Note: the PDK is modified. The flow below ran on IHP SG13G2 with a modified .lib file, in which the cells' delays, pin capacitances and power were randomly rescaled. The results are therefore not those of the original IHP SG13G2. The other PDK files (.lef, .gds, wire RC) are unchanged.

### src/rtl/assoc_recall_if.sv
// assoc_recall_if: recall request/result handshake plus connection-memory read port
interface assoc_recall_if #(
  parameter int NUM_CLASSES = 16,
  parameter int CLASS_W = $clog2(NUM_CLASSES),
  parameter int WEIGHT_W = 16
);
  logic recall_start;
  logic [CLASS_W:0] key_class;
  logic recall_busy;
  logic recall_done;
  logic recall_found;
  logic [CLASS_W-1:0] response_class;
  logic [WEIGHT_W-1:0] response_weight;
  logic conn_rd_en;
  logic [CLASS_W-1:0] conn_rd_key;
  logic [CLASS_W-1:0] conn_rd_resp;
  logic conn_rd_presence;
  logic [WEIGHT_W-1:0] conn_rd_weight;
  modport master (
    output recall_start, key_class, conn_rd_presence, conn_rd_weight,
    input recall_busy, recall_done, recall_found, response_class, response_weight,
    input conn_rd_en, conn_rd_key, conn_rd_resp
  );
  modport slave (
    input recall_start, key_class, conn_rd_presence, conn_rd_weight,
    output recall_busy, recall_done, recall_found, response_class, response_weight,
    output conn_rd_en, conn_rd_key, conn_rd_resp
  );
endinterface

### src/rtl/assoc_recall.sv
// assoc_recall: scans a key's connection row and returns the strongest present response class
module assoc_recall #(
  parameter int NUM_CLASSES = 16,
  parameter int CLASS_W = $clog2(NUM_CLASSES),
  parameter int WEIGHT_W = 16
) (
  input logic clk,
  input logic rst,
  assoc_recall_if.slave bus
);
  typedef enum logic [1:0] {IDLE, SCAN, DRAIN, DONE} state_t;
  localparam logic [CLASS_W:0] LAST = (CLASS_W+1)'(NUM_CLASSES);
  state_t state;
  logic [CLASS_W:0] cnt;
  logic rd_q;
  logic [CLASS_W-1:0] resp_q;
  logic found;
  logic [CLASS_W-1:0] cls;
  logic [WEIGHT_W-1:0] best;
  logic take;
  // rd_q marks the cycle in which the memory returns data for column resp_q
  always_comb take = rd_q && bus.conn_rd_presence && (!found || bus.conn_rd_weight > best);
  always_ff @(posedge clk) begin
    if (rst) begin
      state <= IDLE;
      cnt <= '0;
      rd_q <= 1'b0;
      resp_q <= '0;
      found <= 1'b0;
      cls <= '0;
      best <= '0;
      bus.recall_busy <= 1'b0;
      bus.recall_done <= 1'b0;
      bus.recall_found <= 1'b0;
      bus.response_class <= '0;
      bus.response_weight <= '0;
      bus.conn_rd_en <= 1'b0;
      bus.conn_rd_key <= '0;
      bus.conn_rd_resp <= '0;
    end else begin
      rd_q <= bus.conn_rd_en;
      resp_q <= bus.conn_rd_resp;
      if (take) begin
        found <= 1'b1;
        cls <= resp_q;
        best <= bus.conn_rd_weight;
      end
      case (state)
        IDLE: if (bus.recall_start) begin
          found <= 1'b0;
          cls <= '0;
          best <= '0;
          bus.recall_busy <= 1'b1;
          if (bus.key_class < LAST) begin
            state <= SCAN;
            bus.conn_rd_key <= bus.key_class[CLASS_W-1:0];
            bus.conn_rd_en <= 1'b1;
            bus.conn_rd_resp <= '0;
            cnt <= {{CLASS_W{1'b0}}, 1'b1};
          end else begin
            state <= DONE;
            bus.recall_done <= 1'b1;
            bus.recall_found <= 1'b0;
            bus.response_class <= '0;
            bus.response_weight <= '0;
          end
        end
        SCAN: if (cnt == LAST) begin
          bus.conn_rd_en <= 1'b0;
          state <= DRAIN;
        end else begin
          bus.conn_rd_resp <= cnt[CLASS_W-1:0];
          cnt <= cnt + 1'b1;
        end
        DRAIN: begin
          state <= DONE;
          bus.recall_done <= 1'b1;
          bus.recall_found <= found || take;
          bus.response_class <= take ? resp_q : cls;
          bus.response_weight <= take ? bus.conn_rd_weight : best;
        end
        DONE: begin
          state <= IDLE;
          bus.recall_done <= 1'b0;
          bus.recall_busy <= 1'b0;
        end
      endcase
    end
  end
endmodule

### src/flat_wrapper.sv
// flat-port wrapper written by rule: the top's interface ports become plain ports
module assoc_recall_flat 
#(
  parameter int NUM_CLASSES = 16,
  parameter int CLASS_W = $clog2(NUM_CLASSES),
  parameter int WEIGHT_W = 16
)
  (clk, rst, bus_recall_start, bus_key_class, bus_conn_rd_presence, bus_conn_rd_weight, bus_recall_busy, bus_recall_done, bus_recall_found, bus_response_class, bus_response_weight, bus_conn_rd_en, bus_conn_rd_key, bus_conn_rd_resp);
  assoc_recall_if #(.NUM_CLASSES(NUM_CLASSES), .CLASS_W(CLASS_W), .WEIGHT_W(WEIGHT_W)) bus_i ();
  input logic clk;
  input logic rst;
  input wire logic [$bits(bus_i.recall_start)-1:0] bus_recall_start;
  input wire logic [$bits(bus_i.key_class)-1:0] bus_key_class;
  input wire logic [$bits(bus_i.conn_rd_presence)-1:0] bus_conn_rd_presence;
  input wire logic [$bits(bus_i.conn_rd_weight)-1:0] bus_conn_rd_weight;
  output wire logic [$bits(bus_i.recall_busy)-1:0] bus_recall_busy;
  output wire logic [$bits(bus_i.recall_done)-1:0] bus_recall_done;
  output wire logic [$bits(bus_i.recall_found)-1:0] bus_recall_found;
  output wire logic [$bits(bus_i.response_class)-1:0] bus_response_class;
  output wire logic [$bits(bus_i.response_weight)-1:0] bus_response_weight;
  output wire logic [$bits(bus_i.conn_rd_en)-1:0] bus_conn_rd_en;
  output wire logic [$bits(bus_i.conn_rd_key)-1:0] bus_conn_rd_key;
  output wire logic [$bits(bus_i.conn_rd_resp)-1:0] bus_conn_rd_resp;
  assign bus_i.recall_start = bus_recall_start;
  assign bus_i.key_class = bus_key_class;
  assign bus_i.conn_rd_presence = bus_conn_rd_presence;
  assign bus_i.conn_rd_weight = bus_conn_rd_weight;
  assign bus_recall_busy = bus_i.recall_busy;
  assign bus_recall_done = bus_i.recall_done;
  assign bus_recall_found = bus_i.recall_found;
  assign bus_response_class = bus_i.response_class;
  assign bus_response_weight = bus_i.response_weight;
  assign bus_conn_rd_en = bus_i.conn_rd_en;
  assign bus_conn_rd_key = bus_i.conn_rd_key;
  assign bus_conn_rd_resp = bus_i.conn_rd_resp;
  assoc_recall #(.NUM_CLASSES(NUM_CLASSES), .CLASS_W(CLASS_W), .WEIGHT_W(WEIGHT_W)) u_core (.clk(clk), .rst(rst), .bus(bus_i));
endmodule
### config.mk
export PLATFORM = ihp-sg13g2
export DESIGN_NAME = assoc_recall_flat
export DESIGN_NICKNAME = d
export VERILOG_FILES = /design/src/rtl/assoc_recall_if.sv /design/src/rtl/assoc_recall.sv /design/src/flat_wrapper.sv
export SDC_FILE = /design/constraint.sdc
export NUM_CORES = 1
export LEC_CHECK = 0
export ABC_CLOCK_PERIOD_IN_PS = 1900
export BUFFER_PORTS_ARGS = -buffer_cell sg13g2_buf_2
export CAP_MARGIN = 20
export CELL_PAD_IN_SITES_DETAIL_PLACEMENT = 2
export CELL_PAD_IN_SITES_GLOBAL_PLACEMENT = 2
export CORE_UTILIZATION = 31
export CTS_CLUSTER_DIAMETER = 200
export DETAILED_ROUTE_END_ITERATION = 7
export GPL_ROUTABILITY_DRIVEN = 0
export GPL_TIMING_DRIVEN = 0
export LIB_FILES = /design/modified/sg13g2_stdcell_typ_1p20V_25C.lib
export PLACE_DENSITY = 0.7
export RECOVER_POWER = 50
export SLEW_MARGIN = 15
export SYNTH_ARGS = -nofsm -noshare
export SYNTH_HDL_FRONTEND = slang
export SYNTH_SLANG_ARGS = --single-unit
export TNS_END_PERCENT = 20
### constraint.sdc
create_clock -name clk -period 1.9 [get_ports clk]
set_input_delay 0.095 -clock clk [delete_from_list [all_inputs] [get_ports clk]]
set_output_delay 0.095 -clock clk [all_outputs]
set_load 0.005 [all_outputs]
### ihp-sg13g2_excerpts/config.mk
# Some lines of ihp-sg13g2/config.mk
# A value set with ?= is a default, which the design's own settings replace.
export DONT_USE_CELLS += \
sg13g2_lgcp_1 \
sg13g2_sighold \
sg13g2_slgcp_1 \
sg13g2_dfrbp_2
export IO_PLACER_V ?= Metal2
export IO_PLACER_H ?= Metal3
export MIN_ROUTING_LAYER    ?= Metal2
export MAX_ROUTING_LAYER    ?= Metal5
### ihp-sg13g2_excerpts/tech.lef
# Some lines of ihp-sg13g2/lef/sg13g2_tech.lef
LAYER Metal2
  TYPE ROUTING ;
  DIRECTION VERTICAL ;
  PITCH 0.48 ;
  WIDTH 0.20 ;
END Metal2
LAYER Metal3
  TYPE ROUTING ;
  DIRECTION HORIZONTAL ;
  PITCH 0.42 ;
  WIDTH 0.20 ;
END Metal3
LAYER Metal4
  TYPE ROUTING ;
  DIRECTION VERTICAL ;
  PITCH 0.48 ;
  WIDTH 0.20 ;
END Metal4
LAYER Metal5
  TYPE ROUTING ;
  DIRECTION HORIZONTAL ;
  PITCH 0.42 ;
  WIDTH 0.20 ;
END Metal5
# Some lines of ihp-sg13g2/lef/sg13g2_stdcell.lef
SITE CoreSite
  CLASS CORE ;
  SIZE 0.48 BY 3.78 ;
END CoreSite
### ihp-sg13g2_excerpts/setRC.tcl
# Some lines of ihp-sg13g2/setRC.tcl
# Resistance in kohm and capacitance in pF, per um of wire. Final timing uses extracted values instead.
set_layer_rc -layer Metal2 -resistance 2.53519E-03 -capacitance 1.69121E-04
set_layer_rc -layer Metal3 -resistance 1.54329E-03 -capacitance 1.82832E-04
set_layer_rc -layer Metal4 -resistance 6.31424E-04 -capacitance 1.66454E-04
set_layer_rc -layer Metal5 -resistance 6.84051E-04 -capacitance 8.57431E-05
set_wire_rc -signal -resistance 2.07259E-03 -capacitance 1.73072E-04
set_wire_rc -clock -resistance 2.48603E-03 -capacitance 1.44812E-04
### ihp-sg13g2_excerpts/modified/cells.lib
/* modified .lib (not the original values) */
/* An excerpt, not the whole library; the values are the modified ones that the flow read. Cells:
   for some kinds of gate, the type with the most instances after synthesis of the first run. Some
   cells of the worst setup path after synthesis of the first run are included. Some of that path's
   arcs have their delay table, with only the index points near the path's slews and loads. Of an
   arc's conditions, only those that set its delay on the path are kept. The other tables are
   samples, cut to their first index points. Everything else is left out. */
/* /design/modified/sg13g2_stdcell_typ_1p20V_25C.lib (modified) */
library (sg13g2_stdcell_typ_1p20V_25C) {
  delay_model : table_lookup;
  capacitive_load_unit (1,pf);
  leakage_power_unit : "1pW";
  time_unit : "1ns";
  voltage_unit : "1V";
  input_threshold_pct_fall : 50;
  input_threshold_pct_rise : 50;
  nom_voltage : 1.2;
  output_threshold_pct_fall : 50;
  output_threshold_pct_rise : 50;
  slew_lower_threshold_pct_fall : 20;
  slew_lower_threshold_pct_rise : 20;
  slew_upper_threshold_pct_fall : 80;
  slew_upper_threshold_pct_rise : 80;
  power_lut_template (POWER_7x7ds1) {
    variable_1 : input_transition_time;
    variable_2 : total_output_net_capacitance;
  }
  lu_table_template (TIMING_DELAY_7x7ds1) {
    variable_1 : input_net_transition;
    variable_2 : total_output_net_capacitance;
  }
  power_lut_template (passive_POWER_7x1ds1) {
    variable_1 : input_transition_time;
  }
  cell (sg13g2_a21oi_2) {
    area : 14.5152;
    pin (Y) {
      direction : "output";
      function : "!((A1*A2)+B1)";
      timing () {
        related_pin : "A2";
        timing_sense : negative_unate;
        timing_type : combinational;
        cell_rise (TIMING_DELAY_7x7ds1) {
          index_1 ("0.0186, 0.0966");
          index_2 ("0.001, 0.0468, 0.078");
          values ( \
            "0.0346769, 0.126292, 0.187716", \
            "0.053413, 0.148822, 0.210333" \
          );
        }
      }
    }
    pin (A1) {
      direction : "input";
      capacitance : 0.00465043;
    }
    pin (A2) {
      direction : "input";
      capacitance : 0.00486422;
    }
    pin (B1) {
      direction : "input";
      capacitance : 0.00451209;
    }
  }
  cell (sg13g2_a22oi_1) {
    area : 10.8486;
    cell_leakage_power : 55.546;
    pin (Y) {
      direction : "output";
      function : "!((A1*A2)+(B1*B2))";
    }
    pin (A1) {
      direction : "input";
      capacitance : 0.00248289;
    }
    pin (A2) {
      direction : "input";
      capacitance : 0.00247655;
    }
    pin (B1) {
      direction : "input";
      capacitance : 0.0024303;
    }
    pin (B2) {
      direction : "input";
      capacitance : 0.00241231;
    }
  }
  cell (sg13g2_and2_1) {
    area : 9.072;
    cell_leakage_power : 110.088;
    pin (X) {
      direction : "output";
      function : "(A*B)";
      timing () {
        related_pin : "A";
        timing_sense : positive_unate;
        timing_type : combinational;
        cell_rise (TIMING_DELAY_7x7ds1) {
          index_1 ("0.0966, 0.174");
          index_2 ("0.001, 0.0234");
          values ( \
            "0.0758351, 0.129549", \
            "0.0921005, 0.14645" \
          );
        }
      }
      internal_power () {
        related_pin : "B";
        rise_power (POWER_7x7ds1) {
          index_1 ("0.0186, 0.0966, 0.174");
          index_2 ("0.001, 0.0234, 0.039");
          values ( \
            "0.0101712, 0.0106951, 0.0106982", \
            "0.00985034, 0.0103193, 0.0104447", \
            "0.00979188, 0.0101828, 0.010228" \
          );
        }
      }
    }
    pin (A) {
      direction : "input";
      capacitance : 0.0022883;
    }
    pin (B) {
      direction : "input";
      capacitance : 0.00228251;
    }
  }
  cell (sg13g2_buf_1) {
    area : 7.2576;
    cell_leakage_power : 48.5395;
    pin (X) {
      direction : "output";
      function : "A";
    }
    pin (A) {
      direction : "input";
      capacitance : 0.00205968;
    }
  }
  cell (sg13g2_buf_8) {
    area : 23.5872;
    pin (X) {
      direction : "output";
      function : "A";
      timing () {
        related_pin : "A";
        timing_sense : positive_unate;
        timing_type : combinational;
        cell_rise (TIMING_DELAY_7x7ds1) {
          index_1 ("0.0186, 0.0966");
          index_2 ("0.001, 0.1872, 0.312");
          values ( \
            "0.0413441, 0.0952461, 0.127708", \
            "0.0693221, 0.124094, 0.156446" \
          );
        }
      }
    }
    pin (A) {
      direction : "input";
      capacitance : 0.00779486;
    }
  }
  cell (sg13g2_dfrbpq_1) {
    area : 48.9888;
    cell_leakage_power : 290.994;
    pin (Q) {
      direction : "output";
      function : "IQ";
      timing () {
        related_pin : "CLK";
        timing_sense : non_unate;
        timing_type : rising_edge;
        cell_fall (TIMING_DELAY_7x7ds1) {
          index_1 ("0.0186, 0.0966, 0.174");
          index_2 ("0.001, 0.0234");
          values ( \
            "0.146571, 0.198662", \
            "0.182299, 0.23451", \
            "0.206318, 0.258502" \
          );
        }
      }
    }
    pin (CLK) {
      direction : "input";
      capacitance : 0.00252041;
      internal_power () {
        rise_power (passive_POWER_7x1ds1) {
          index_1 ("0.0186, 0.0966, 0.174");
          values ( \
            "0.0143608, 0.0138587, 0.013893" \
          );
        }
      }
    }
    pin (D) {
      direction : "input";
      capacitance : 0.00129185;
    }
    pin (RESET_B) {
      direction : "input";
      capacitance : 0.00462886;
    }
    ff (IQ,IQN) {
      clear : "RESET_B'";
      clocked_on : "CLK";
      next_state : "D";
    }
  }
  cell (sg13g2_inv_1) {
    area : 5.4432;
    cell_leakage_power : 44.1022;
    pin (Y) {
      direction : "output";
      function : "!(A)";
      timing () {
        related_pin : "A";
        timing_sense : negative_unate;
        timing_type : combinational;
        cell_rise (TIMING_DELAY_7x7ds1) {
          index_1 ("0.0186, 0.0966");
          index_2 ("0.001, 0.0234, 0.039");
          values ( \
            "0.0164518, 0.0679175, 0.10251", \
            "0.0318667, 0.101903, 0.137874" \
          );
        }
      }
    }
    pin (A) {
      direction : "input";
      capacitance : 0.0026954;
    }
  }
  cell (sg13g2_mux2_1) {
    area : 18.144;
    cell_leakage_power : 214.315;
    pin (X) {
      direction : "output";
      function : "(!S*A0)+(S*A1)";
      timing () {
        related_pin : "S";
        timing_sense : negative_unate;
        timing_type : combinational;
        when : "(A0 * !A1)";
        cell_fall (TIMING_DELAY_7x7ds1) {
          index_1 ("0.0186, 0.0966, 0.174");
          index_2 ("0.001, 0.0234");
          values ( \
            "0.15524, 0.229246", \
            "0.192631, 0.266557", \
            "0.216458, 0.290251" \
          );
        }
      }
      internal_power () {
        related_pin : "S";
        rise_power (POWER_7x7ds1) {
          index_1 ("0.0186, 0.0966");
          index_2 ("0.001, 0.0234, 0.039");
          values ( \
            "0.00862293, 0.0089845, 0.00901063", \
            "0.00853616, 0.00887939, 0.00893487" \
          );
        }
      }
    }
    pin (A0) {
      direction : "input";
      capacitance : 0.00278055;
    }
    pin (A1) {
      direction : "input";
      capacitance : 0.00288461;
    }
    pin (S) {
      direction : "input";
      capacitance : 0.00505031;
    }
  }
  cell (sg13g2_nand2_1) {
    area : 7.2576;
    cell_leakage_power : 69.8712;
    pin (Y) {
      direction : "output";
      function : "!(A*B)";
    }
    pin (A) {
      direction : "input";
      capacitance : 0.00282821;
    }
    pin (B) {
      direction : "input";
      capacitance : 0.00291856;
    }
  }
  cell (sg13g2_nand2b_2) {
    area : 14.5152;
    pin (Y) {
      direction : "output";
      function : "!(!A_N*B)";
      timing () {
        related_pin : "A_N";
        timing_sense : positive_unate;
        timing_type : combinational;
        cell_fall (TIMING_DELAY_7x7ds1) {
          index_1 ("0.0186, 0.0966, 0.174");
          index_2 ("0.001, 0.0468, 0.078");
          values ( \
            "0.0892664, 0.199527, 0.270272", \
            "0.12973, 0.240229, 0.311065", \
            "0.157451, 0.26931, 0.340172" \
          );
        }
      }
    }
    pin (A_N) {
      direction : "input";
      capacitance : 0.00215569;
    }
    pin (B) {
      direction : "input";
      capacitance : 0.00550335;
    }
  }
  cell (sg13g2_nor2_1) {
    area : 7.2576;
    cell_leakage_power : 61.3634;
    pin (Y) {
      direction : "output";
      function : "!(A+B)";
    }
    pin (A) {
      direction : "input";
      capacitance : 0.00249336;
    }
    pin (B) {
      direction : "input";
      capacitance : 0.00239363;
    }
  }
  cell (sg13g2_nor4_2) {
    area : 21.7728;
    pin (Y) {
      direction : "output";
      function : "!(A+B+C+D)";
      timing () {
        related_pin : "A";
        timing_sense : negative_unate;
        timing_type : combinational;
        cell_rise (TIMING_DELAY_7x7ds1) {
          index_1 ("0.0186, 0.0966, 0.174");
          index_2 ("0.001, 0.0468, 0.078");
          values ( \
            "0.104532, 0.362947, 0.536264", \
            "0.12846, 0.387393, 0.561332", \
            "0.144115, 0.405755, 0.579892" \
          );
        }
      }
    }
    pin (A) {
      direction : "input";
      capacitance : 0.00472228;
    }
    pin (B) {
      direction : "input";
      capacitance : 0.00468807;
    }
    pin (C) {
      direction : "input";
      capacitance : 0.00465109;
    }
    pin (D) {
      direction : "input";
      capacitance : 0.00453786;
    }
  }
  cell (sg13g2_o21ai_1) {
    area : 9.072;
    cell_leakage_power : 97.5128;
    pin (Y) {
      direction : "output";
      function : "!((A1+A2)*B1)";
      timing () {
        related_pin : "A1";
        timing_sense : negative_unate;
        timing_type : combinational;
        cell_rise (TIMING_DELAY_7x7ds1) {
          index_1 ("0.0186, 0.0966");
          index_2 ("0.001, 0.0234, 0.039");
          values ( \
            "0.0507995, 0.169957, 0.251548", \
            "0.0724647, 0.194584, 0.276391" \
          );
        }
      }
    }
    pin (A1) {
      direction : "input";
      capacitance : 0.00310183;
    }
    pin (A2) {
      direction : "input";
      capacitance : 0.00307335;
    }
    pin (B1) {
      direction : "input";
      capacitance : 0.00295286;
    }
  }
  cell (sg13g2_or3_1) {
    area : 12.7008;
    cell_leakage_power : 67.0577;
    pin (X) {
      direction : "output";
      function : "(A+B+C)";
      timing () {
        related_pin : "A";
        timing_sense : positive_unate;
        timing_type : combinational;
        cell_rise (TIMING_DELAY_7x7ds1) {
          index_1 ("0.0186, 0.0966, 0.174");
          index_2 ("0.001, 0.0234, 0.039");
          values ( \
            "0.0729487, 0.149383, 0.198775", \
            "0.119149, 0.196029, 0.245376", \
            "0.15056, 0.228674, 0.277978" \
          );
        }
      }
    }
    pin (A) {
      direction : "input";
      capacitance : 0.00277583;
    }
    pin (B) {
      direction : "input";
      capacitance : 0.00270456;
    }
    pin (C) {
      direction : "input";
      capacitance : 0.0025713;
    }
  }
  cell (sg13g2_tiehi) {
    area : 7.2576;
    cell_leakage_power : 25.5491;
    pin (L_HI) {
      direction : "output";
      function : "1";
    }
  }
  cell (sg13g2_xor2_1) {
    area : 14.5152;
    cell_leakage_power : 138.613;
    pin (X) {
      direction : "output";
      function : "(A^B)";
      timing () {
        related_pin : "B";
        timing_sense : positive_unate;
        timing_type : combinational;
        when : "!A";
        cell_fall (TIMING_DELAY_7x7ds1) {
          index_1 ("0.0186, 0.0966");
          index_2 ("0.001, 0.0234, 0.039");
          values ( \
            "0.0688198, 0.120595, 0.150507", \
            "0.0953513, 0.148354, 0.178522" \
          );
        }
      }
    }
    pin (A) {
      direction : "input";
      capacitance : 0.00551546;
    }
    pin (B) {
      direction : "input";
      capacitance : 0.00493019;
    }
  }
}
Results with the modified .lib:
Use of the excerpt's cells after synthesis of the first run
Instances and area: dfrbpq_1 (count 65, area 3184.3 um^2); and2_1 (count 49, area 444.5 um^2); nor2_1 (count 34, area 246.8 um^2); nand2_1 (count 30, area 217.7 um^2); o21ai_1 (count 29, area 263.1 um^2); a22oi_1 (count 26, area 282.1 um^2); mux2_1 (count 24, area 435.5 um^2); buf_1 (count 21, area 152.4 um^2); inv_1 (count 13, area 70.8 um^2); xor2_1 (count 9, area 130.6 um^2); buf_8 (count 5, area 117.9 um^2); nor4_2 (count 3, area 65.3 um^2); a21oi_2 (count 1, area 14.5 um^2); nand2b_2 (count 1, area 14.5 um^2); or3_1 (count 1, area 12.7 um^2); tiehi (count 1, area 7.3 um^2); types not in the excerpt (17) (count 131, area 1353.5 um^2); all cells (count 443, area 7013.5 um^2).

Slew, load and delay along the worst setup path after synthesis of the first run
No wires, ideal clock.

Path type: flip-flop to flip-flop. Clock arrival at the launching flip-flop: 0.0000 ns.

Arc by arc: dfrbpq_1 (arc CLK->Q, transitions rise->fall, input transition 0.0000 ns, load 0.0151 pF, arc delay 0.1708 ns, output arrival 0.1708 ns); xor2_1 (arc B->X, transitions fall->fall, input transition 0.0521 ns, load 0.0048 pF, arc delay 0.0890 ns, output arrival 0.2598 ns); nor4_2 (arc A->Y, transitions fall->rise, input transition 0.0483 ns, load 0.0054 pF, arc delay 0.1383 ns, output arrival 0.3981 ns); and2_1 (arc A->X, transitions rise->rise, input transition 0.1018 ns, load 0.0025 pF, arc delay 0.0805 ns, output arrival 0.4786 ns); a221oi_1 (arc B2->Y, transitions rise->fall, input transition 0.0209 ns, load 0.0045 pF, arc delay 0.0445 ns, output arrival 0.5230 ns); nand2b_2 (arc A_N->Y, transitions fall->fall, input transition 0.0503 ns, load 0.0095 pF, arc delay 0.1262 ns, output arrival 0.6492 ns); a21oi_2 (arc A2->Y, transitions fall->rise, input transition 0.0470 ns, load 0.0158 pF, arc delay 0.0716 ns, output arrival 0.7208 ns); buf_8 (arc A->X, transitions rise->rise, input transition 0.0629 ns, load 0.0510 pF, arc delay 0.0718 ns, output arrival 0.7927 ns); mux2_1 (arc S->X, transitions rise->fall, input transition 0.0298 ns, load 0.0013 pF, arc delay 0.1616 ns, output arrival 0.9543 ns).

Data arrival time: 0.9543 ns. Required time: 1.7834 ns. Slack: 0.8291 ns.

Results with the modified .lib:
==> impl_metrics.py, run 1 <==
metrics = {
    "floorplan": {
        "dieWidth_um": 185.4,
        "dieArea_sq_um": 34380,
        "boundaryPins": 57,
        "rows": 39,
        "fp.dieH_um": 185.4,
        "nWellTaps": 0,
        "coreArea_sq_um": 22080,
        "start_util_pct": 31.77,
    },
    "timing": {
        "finalHoldViolCount": 0,
        "setup-violations-final": 0,
        "layout_min_cycle_time_ns": 1.479,
        "fin_ws_ns": 0.4207,
        "tightest_slew_ns": 0.2903,
        "grt_setup_unrepaired": "false",
        "relSlewSlack_pct": 88.42,
        "slew_violations": 0,
        "drv_fanout": 1,
        "tns_ns": 0,
        "fmax_mhz": 676.0,
        "fin_crit_sh_pct": 77.86,
        "clock_skew_ns": 0.003060,
    },
    "clock_network": {
        "clkTransAtPathRegs_ns": 0.02,
        "postCtsSetupBuffers": 0,
        "cts_tree": "done",
        "cts_resized": 0,
        "cts_buffers": 17,
        "htree_levels": 4,
        "cts.sinks": 65,
        "ctsRootBufferMaster": "buf_8",
        "postCtsHoldBufs": 0,
        "cts_buffer_depth": 2,
        "insertion_delay_ns": 0.20,
    },
    "synth": {
        "seq_area_frac_synth_pct": 45.40,
        "yosysWarnings": 1,
        "netlist_top_cells_count": "dfrbpq_1, and2_1, nor2_1, nand2_1, o21ai_1",
        "synth_area_leaders": "dfrbpq_1, and2_1, mux2_1, a22oi_1, o21ai_1",
        "synth_most_common_cell": "dfrbpq_1",
        "synthCells": 443,
        "synth_flop_cell": "dfrbpq_1",
        "synth_cell_type_count": 33,
        "synth_area_sq_um": 7014,
        "ys_ff_latch": 65,
        "syn_area_per_cell_sq_um": 15.83,
        "synth_top_area_share_pct": 45.40,
        "synth_top_area_cell": "dfrbpq_1",
    },
    "routing": {
        "dr_wl_metal4_um": 139,
        "drt_iter0_markers": 113,
        "viasPerCell": 5.690,
        "wl_um": 17790,
        "ant_nets": 0,
        "wl_metal2_um": 10150,
        "vias": 3528,
        "drtPass1Iterations": 4,
        "routedWlPerCell_um": 28.70,
        "route.metal3.wl_um": 7508,
        "drcViolationCount": 0,
    },
    "cells_and_area": {
        "area_growth_pct": 27.37,
        "area.sequential_sq_um": 3184,
        "drive_gt1_share_pct": 10.00,
        "nFillCells": 1542,
        "instances_no_fill": 620,
        "antenna_cells": 0,
        "fin_nets": 632,
        "final_util_pct": 40.47,
        "multi_input_area_sq_um": 3337,
    },
    "global_route": {
        "gr-total-overflow": 0,
        "track_usage_pct": 7.391,
        "grt_max_degree": 17,
        "first_global_vias": 3909,
        "grt_pass1_wl_um": 28140,
        "grt_antenna_before_repair": 0,
    },
    "power": {
        "ir_drop_mv": 8.393,
        "leakage_nw": 388.4,
        "powerDensity_nw_per_um2": 486.6,
        "power_mw": 4.347,
    },
    "placement": {
        "io_buffers": 54,
        "dpl.hpwl_um": 13810,
        "pre_cts_ws_ns": 0.4190,
        "placed_cells": 588,
    },
    "outcome": {
        "status": "complete, but fails checks",
        "violations": "max-fanout violations",
    },
    "critical_path": {
        "worstRegToRegCells": 9,
        "crit_path_start_kind": "flip-flop",
        "worstPathRequired_ns": 1.98,
        "cp-end-kind": "flip-flop",
        "worstReg2RegEnd": "u_core.best[0]",
        "r2r_slack_ns": 0.42,
        "reg2reg_from": "u_core.best[5]",
        "crit_type": "reg -> reg",
        "critPathArrivalTime_ns": 1.56,
        "crit_fanout": 8,
    },
    "worst_hold_path": {
        "min_path_cells": 3,
        "hold_end": "u_core.bus.recall_busy",
        "holdCritStartpoint": "bus_recall_start",
        "hp-class": "in -> reg",
    },
    "job": {
        "maxCapViolCount": 0,
    },
}
cell families (layout without fill, tap and decap cells):
logic type,Yosys count,in the layout,synth area share [%]
and+or+nand+nor,207,207,26.90
AOI/OAI and AO/OA,81,81,11.76
DFF,65,65,45.40
buffers and inverters,52,165,6.933
muxes,24,24,6.209
xor gates and xnor gates,13,13,2.690
other,1,65,0.1035
sequential cells by signal, indices dropped and copies added, names as in the netlist, 2 cells and up:
| register | flops |
|---|---|
| u_core.best | 16 |
| u_core.bus.conn_rd_key | 4 |
| u_core.bus.conn_rd_resp | 4 |
| u_core.bus.response_class | 4 |
| u_core.bus.response_weight | 16 |
| u_core.cls | 4 |
| u_core.cnt | 5 |
| u_core.resp_q | 4 |
| u_core.state | 2 |
power breakdown:
group	total, mW	switching [mW]	internal [mW]
logic	0.287	0.175	0.112
clock network	1.58	0.511	1.07
registers	2.48	0.0102	2.47
routing by layer:
| metal | track usage, % | part of all wire [%] | vias up |
|---|---|---|---|
| Metal1 | - | - | 1874 |
| Metal2 | 19.39 | 57 | 1623 |
| Metal3 | 11.05 | 42 | 31 |
| Metal4 | 0 | 0.78 | 0 |
| Metal5 | 0 | 0 | - |
worst max-delay path by stage:
stage | startpoint | to | slack, ns | cells past startpoint
detailed placement | u_core.best[5] | u_core.best[15] | 0.42 | 9
CTS | u_core.best[5] | u_core.best[15] | 0.40 | 9
floorplan | u_core.best[5] | u_core.best[0] | 0.83 | 8
global placement | u_core.best[5] | u_core.cls[2] | 0.68 | 8
finish | u_core.best[5] | u_core.best[0] | 0.42 | 9
global route | u_core.best[5] | u_core.best[0] | 0.32 | 9
stage by stage:
step,instance area (sq um),hold WS (ns)
after detailed placement,8165,0.2621
final,8934,0.07893
after global routing,8934,0.07692
after floorplan,7479,0.1920
after CTS,8996,0.05476
after global placement,7969,0.2580
worst max-delay path: stages, from the launching register on:
cell and delay (ns):
dfrbpq_1 0.20, xor2_1 0.11, nor4_2 0.18, and2_1 0.09, a221oi_1 0.07, nand2b_2 0.15
a21oi_2 0.08, buf_8 0.07, buf_1 0.18, mux2_1 0.24
cell usage in the layout (no fill, tap or decap):
master	Yosys	layout
a21oi_2	1	1
a21o_1	3	3
nand4_1	23	23
nand2_1	30	30
buf_4	5	5
inv_1	13	28
a221oi_1	5	5
nand3_1	22	22
dfrbpq_1	65	65
tiehi	1	65
o21ai_1	29	29
buf_16	0	16
a22oi_1	26	26
or2_1	1	1
buf_8	5	6
and4_1	2	2
nor2_1	34	34
nor3_1	10	10
nor4_2	3	3
nor4_1	2	2
nor2b_2	2	2
xor2_1	9	9
and3_1	1	1
buf_2	8	28
and2_1	49	49
or3_1	1	1
nand2b_2	1	1
nor2b_1	15	15
a21oi_1	17	17
buf_1	21	82
mux2_1	24	24
xnor2_1	4	4
nand3b_1	3	3
nand2b_1	8	8
final cells by class:
cell class	instances	area share, %
Tie cell	65	5.280
Multi-Input combinational cell	325	37.35
Buffer	39	4.630
Sequential cell	65	35.64
Timing Repair Buffer	81	7.006
Inverter	13	0.7920
Clock inverter	15	0.9139
Clock buffer	17	8.387
No activity file was read; power rests on OpenSTA's default activity.
==> run 2, diff against run 1 <==
- ABC_AREA: not set -> 1
- ABC_CLOCK_PERIOD_IN_PS: 1900 -> 1300
- PLACE_DENSITY: 0.7 -> 0.75
- clock period: 1.9 -> 1.3 ns (I/O delays scaled with it)
Results with the modified .lib:
==> impl_metrics.py, run 2 <==
metrics = {
    "outcome": {
        "status": "complete, but fails checks",
        "violations": "max-fanout violations",
    },
    "timing": {
        "fmax_mhz": 778.0,
        "clock_skew_ns": 0.004446,
        "slew_violations": 0,
        "drv_fanout": 1,
        "fin_ws_ns": 0.01469,
        "grt_setup_unrepaired": "true",
        "setup-violations-final": 0,
        "relSlewSlack_pct": 91.63,
        "finalHoldViolCount": 0,
        "holdWs_ns": 0.02046,
        "layout_min_cycle_time_ns": 1.285,
        "tightest_slew_ns": 0.2100,
        "fin_crit_sh_pct": 98.87,
    },
    "synth": {
        "synth_flop_cell": "dfrbpq_1",
        "synth_area_sq_um": 6496,
        "seq_area_frac_synth_pct": 49.03,
        "synth_top_area_share_pct": 49.03,
        "synth_most_common_cell": "inv_1",
        "yosysWarnings": 1,
        "synth_cell_type_count": 24,
        "netlist_top_cells_count": "inv_1, dfrbpq_1, nor2_1, a21oi_1, nand2_1",
        "syn_area_per_cell_sq_um": 15.00,
        "synth_top_area_cell": "dfrbpq_1",
        "synth_area_leaders": "dfrbpq_1, a21oi_1, nor2_1, inv_1, nor3_2",
        "synthCells": 433,
        "ys_ff_latch": 65,
    },
    "power": {
        "sw_frac_of_total_pct": 15.88,
        "seq_power_share_pct": 57.8,
        "power_frac_comb_pct": 5.5,
        "p_int_mw": 5.296,
        "leakage_nw": 341.4,
        "p_sw_mw": 0.9999,
        "p_clk_share_pct": 36.7,
        "ir_drop_mv": 14.20,
        "powerDensity_nw_per_um2": 723.6,
    },
    "floorplan": {
        "coreArea_sq_um": 20210,
        "dieWidth_um": 179.8,
        "nWellTaps": 0,
        "dieArea_sq_um": 32310,
        "boundaryPins": 57,
        "fp.dieH_um": 179.8,
        "rows": 37,
        "start_util_pct": 32.15,
    },
    "cells_and_area": {
        "layout_common_cells": "inv_1, buf_1, tiehi",
        "top_regs": "u_core.best: 16 flops, u_core.bus.response_weight: 16 flops, u_core.cnt: 5 flops",
        "mostFrequentLayoutCell": "inv_1",
        "drive_gt1_share_pct": 21.44,
        "final_cell_area_sq_um": 8702,
        "fin_nets": 637,
        "area_growth_pct": 33.97,
        "antenna_cells": 0,
    },
    "worst_hold_path": {
        "hp-class": "in -> reg",
    },
    "critical_path": {
        "crit_path_start_kind": "flip-flop",
        "crit_type": "reg -> reg",
        "critPathArrivalTime_ns": 1.37,
        "cp_slowest_cell": "dfrbpq_1",
        "critPathMaxStageDelay_ns": 0.19,
        "cp-end-kind": "flip-flop",
        "crit_fanout": 8,
        "crit_chain": "inv_2, a22oi_1, nand2_1, nor2_2, nand2_2, o21ai_1, a21oi_2, buf_8, inv_8, buf_8, buf_16, buf_1, a21oi_2, o21ai_1, a21oi_1",
        "worstPathRequired_ns": 1.38,
    },
    "clock_network": {
        "cts_buffer_depth": 2,
        "cts_buffers": 17,
        "cts.sinks": 65,
        "insertion_delay_ns": 0.20,
        "htree_levels": 4,
        "ctsRootBufferMaster": "buf_8",
        "cts_tree": "done",
        "clkTransAtPathRegs_ns": 0.02,
    },
    "placement": {
        "placed_area_sq_um": 7590,
        "pre_cts_ws_ns": -0.03771,
        "io_buffers": 55,
        "dpl.hpwl_um": 11740,
    },
    "routing": {
        "drt_iter0_markers": 92,
        "ant_nets": 0,
        "viasPerCell": 5.144,
        "wl_um": 15880,
        "vias": 3215,
        "drcViolationCount": 0,
        "routedWlPerCell_um": 25.41,
        "drtPass1Iterations": 4,
    },
    "global_route": {
        "metal3_usage_pct": 10.34,
        "track_usage_pct": 6.584,
        "use_metal2_pct": 16.64,
        "grt_max_degree": 17,
        "first_global_vias": 3562,
        "metal4_usage_pct": 0,
        "grt.busiest_layer": "Metal2",
        "grt_pass1_wl_um": 23520,
        "gr-total-overflow": 0,
        "grt_antenna_before_repair": 0,
    },
    "job": {
        "maxCapViolCount": 0,
    },
}
## run 2: cell count changes after synthesis, moves of 13 or more
| cell | before | now |
|---|---|---|
| and2_1 | 49 | 6 |
| a22oi_1 | 26 | 13 |
| nand3_1 | 22 | 4 |
| nor3_2 | 0 | 21 |
| inv_1 | 13 | 72 |
| nand4_1 | 23 | 0 |
| nor2_1 | 34 | 55 |
| nor2_2 | 0 | 19 |
| a21oi_2 | 1 | 21 |
| mux2_1 | 24 | 0 |
| a21oi_1 | 17 | 48 |
## run 2: power by group through the flow
stage	sequential (mW)	clock (mW)	combinational, mW
final	3.64	2.31	0.347
after floorplan	3.65	0	0.204
after global routing	3.64	2.45	0.398
after global placement	3.66	0	0.315
after detailed placement	3.66	0	0.342
after CTS	3.64	2.36	0.346
## run 2: routing by layer
layer   vias to the layer above  wire (um)
Metal4                        0        115
Metal1                     1744          -
Metal5                        -          0
Metal3                       20       6606
Metal2                     1451       9157
## run 2: logic make-up (layout without fill, tap and decap cells)
logic type      Yosys count  count (layout)  share of synthesized area [%]
flops                    65              65                          49.03
compound gates          113             113                          17.90
simple gates            154             154                          21.90
xor+xnor                  2               2                         0.4470
buf+inv                  98             226                          10.62
other cells               1              65                         0.1117
## run 2: critical path: cells and delay by family (launching register included)
kind / cells / cell delay (ns)
DFF: 1 / 0.19
AOI/OAI and AO/OA: 6 / 0.45
and+or+nand+nor: 3 / 0.26
buffers and inverters: 6 / 0.29
## run 2: per-stage QoR
| stage | utilization (%) | power [mW] | std cells | TNS (ns) |
|---|---|---|---|---|
| 6_report | 43.06 | 6.297 | 625 | 0 |
| 5_1_grt | 43.06 | 6.495 | 625 | -1.165 |
| 4_1_cts | 41.70 | 6.348 | 602 | 0 |
| 3_5_place_dp | 37.56 | 4.003 | 570 | -0.06346 |
| 3_3_place_gp | 36.91 | 3.975 | 552 | 0 |
| 2_1_floorplan | - | 3.859 | 497 | 0 |
## run 2: final cells by class
type | instances | area (sq um)
clock buffer | 17 | 749.3
clock inverter | 15 | 81.65
multi-input combinational | 269 | 2625
timing repair buffer | 96 | 885.4
fill | 1392 | 11510
buffer | 19 | 243.1
inverter | 79 | 457.2
tie | 65 | 471.7
sequential | 65 | 3188
## run 2: timing repair
action                     4_1_cts  5_1_grt
gates resized for setup          3       21
setup buffers                    0       23
hold buffers                     0        0
pin swaps                        0       18
setup endpoints to repair        5       31
## run 2: path summary, 6_finish.rpt
check	cells past startpoint	slack (ns)	to	start
max	15	0.01	u_core.bus.response_weight[13]	u_core.best[11]
min	3	0.02	u_core.bus.conn_rd_key[2]	bus_key_class[2]
max reg2reg	15	0.01	u_core.bus.response_weight[13]	u_core.best[11]
min reg2reg	2	0.24	u_core.bus.conn_rd_key[1]	u_core.bus.conn_rd_key[1]
==> run 3, diff against run 2 <==
- CELL_PAD_IN_SITES_DETAIL_PLACEMENT: 2 -> 1
Results with the modified .lib:
==> impl_metrics.py, run 3 (same netlist as run 2, synthesis figures left out) <==
metrics = {
    "outcome": {
        "status": "complete, but fails checks",
        "violations": "max-fanout violations",
    },
    "power": {
        "seq_power_share_pct": 58.0,
        "power_frac_comb_pct": 5.3,
        "sw_frac_of_total_pct": 15.60,
        "leakage_nw": 329.4,
        "p_int_mw": 5.294,
        "powerDensity_nw_per_um2": 741.9,
        "ir_drop_mv": 11.26,
        "p_sw_mw": 0.9789,
        "p_clk_share_pct": 36.7,
    },
    "timing": {
        "fin_crit_sh_pct": 91.95,
        "drv_fanout": 1,
        "slew_violations": 0,
        "fmax_mhz": 836.5,
        "relSlewSlack_pct": 92.59,
        "layout_min_cycle_time_ns": 1.195,
        "tightest_slew_ns": 0.1858,
        "fin_ws_ns": 0.1046,
        "tns_ns": 0,
        "finalHoldViolCount": 0,
        "grt_setup_unrepaired": "true",
        "setup-violations-final": 0,
        "clock_skew_ns": 0.008428,
    },
    "critical_path": {
        "worstPathRequired_ns": 1.39,
        "cp-end-kind": "flip-flop",
        "crit_fanout": 8,
        "crit_path_start_kind": "flip-flop",
        "crit_type": "reg -> reg",
        "critPathArrivalTime_ns": 1.28,
    },
    "routing": {
        "routedWlPerCell_um": 23.28,
        "drtPass1Iterations": 4,
        "viasPerCell": 5.089,
        "drt_iter0_markers": 113,
        "dr_wl_metal4_um": 41,
        "route.metal3.wl_um": 6340,
        "wl_um": 14130,
        "drcViolationCount": 0,
        "vias": 3089,
        "ant_nets": 0,
        "wl_metal2_um": 7748,
    },
    "global_route": {
        "grt_antenna_before_repair": 0,
        "first_global_vias": 3420,
        "grt_pass1_wl_um": 21760,
        "gr-total-overflow": 0,
        "track_usage_pct": 6.149,
        "grt_max_degree": 17,
    },
    "floorplan": {
        "dieArea_sq_um": 32310,
        "rows": 37,
        "fp.dieH_um": 179.8,
        "dieWidth_um": 179.8,
        "coreArea_sq_um": 20210,
        "start_util_pct": 32.15,
        "boundaryPins": 57,
        "nWellTaps": 0,
    },
    "placement": {
        "io_buffers": 55,
        "pre_cts_ws_ns": -0.01879,
        "dpl.hpwl_um": 11020,
        "placed_area_sq_um": 7590,
    },
    "cells_and_area": {
        "drive_gt1_share_pct": 21.75,
        "mostFrequentLayoutCell": "inv_1",
        "fin_nets": 619,
        "final_cell_area_sq_um": 8455,
        "antenna_cells": 0,
        "area_growth_pct": 30.17,
        "layout_common_cells": "inv_1, tiehi, dfrbpq_1",
        "top_regs": "u_core.best: 16 flops, u_core.bus.response_weight: 16 flops, u_core.cnt: 5 flops",
    },
    "clock_network": {
        "cts_buffer_depth": 2,
        "clkTransAtPathRegs_ns": 0.02,
        "ctsRootBufferMaster": "buf_8",
        "cts_tree": "done",
        "insertion_delay_ns": 0.20,
        "htree_levels": 4,
        "cts_buffers": 17,
        "cts.sinks": 65,
    },
    "worst_hold_path": {
        "hp-class": "in -> reg",
    },
    "job": {
        "maxCapViolCount": 0,
    },
}
run 3: area by class of cell:
type,count,area (sq um)
clock inverter,15,81.65
sequential,65,3186
clock buffer,17,749.3
fill,1484,11750
tie,65,471.7
multi-input combinational,269,2625
inverter,79,450.0
buffer,18,219.5
timing repair buffer,79,671.3
run 3: repair_timing:
action	4_1_cts	5_1_grt
setup endpoints to repair	5	27
pin swaps	0	13
resized for setup	3	13
hold buffers	0	0
setup buffers	0	6
run 3: path summary, 6_finish.rpt:
path              slack [ns]  cells after the start                             to                       from
hold / removal          0.02                      3      u_core.bus.conn_rd_key[1]           bus_key_class[1]
hold reg to reg         0.24                      2      u_core.bus.conn_rd_key[1]  u_core.bus.conn_rd_key[1]
setup / recovery        0.10                     13  u_core.bus.response_weight[4]            u_core.best[13]
setup reg to reg        0.10                     13  u_core.bus.response_weight[4]            u_core.best[13]
run 3: power by group through the flow:
stage | Sequential, mW | Clock, mW | Combinational, mW
2_1_floorplan | 3.65 | 0 | 0.204
3_3_place_gp | 3.66 | 0 | 0.315
3_5_place_dp | 3.66 | 0 | 0.335
4_1_cts | 3.64 | 2.35 | 0.338
5_1_grt | 3.64 | 2.46 | 0.383
6_report | 3.64 | 2.30 | 0.332
run 3: metal layers:
metal   vias to the layer above  track usage [%]  part of all wire, %
Metal5                        -                0                    0
Metal4                        0                0                 0.29
Metal3                       13            10.14                   45
Metal2                     1367            14.92                   55
Metal1                     1709                -                    -
run 3: critical path, cell delays in order (launching register included):
cell,delay [ns]
dfrbpq_1,0.18
inv_2,0.03
a22oi_1,0.06
nand2_1,0.07
nor3_2,0.11
nand2_2,0.08
o21ai_1,0.09
a21oi_2,0.08
inv_4,0.03
buf_8,0.05
buf_2,0.10
a21oi_2,0.05
o21ai_1,0.10
a21oi_1,0.05
run 3: metrics by stage:
step	cells	utilization [%]	power (mW)	hold WS, ns
after floorplan	497	-	3.859	0.1677
after global placement	552	36.91	3.975	0.2175
after detailed placement	570	37.56	3.996	0.2197
after CTS	602	41.70	6.331	0.007091
after global routing	607	41.84	6.482	0.01570
final	607	41.84	6.273	0.02361
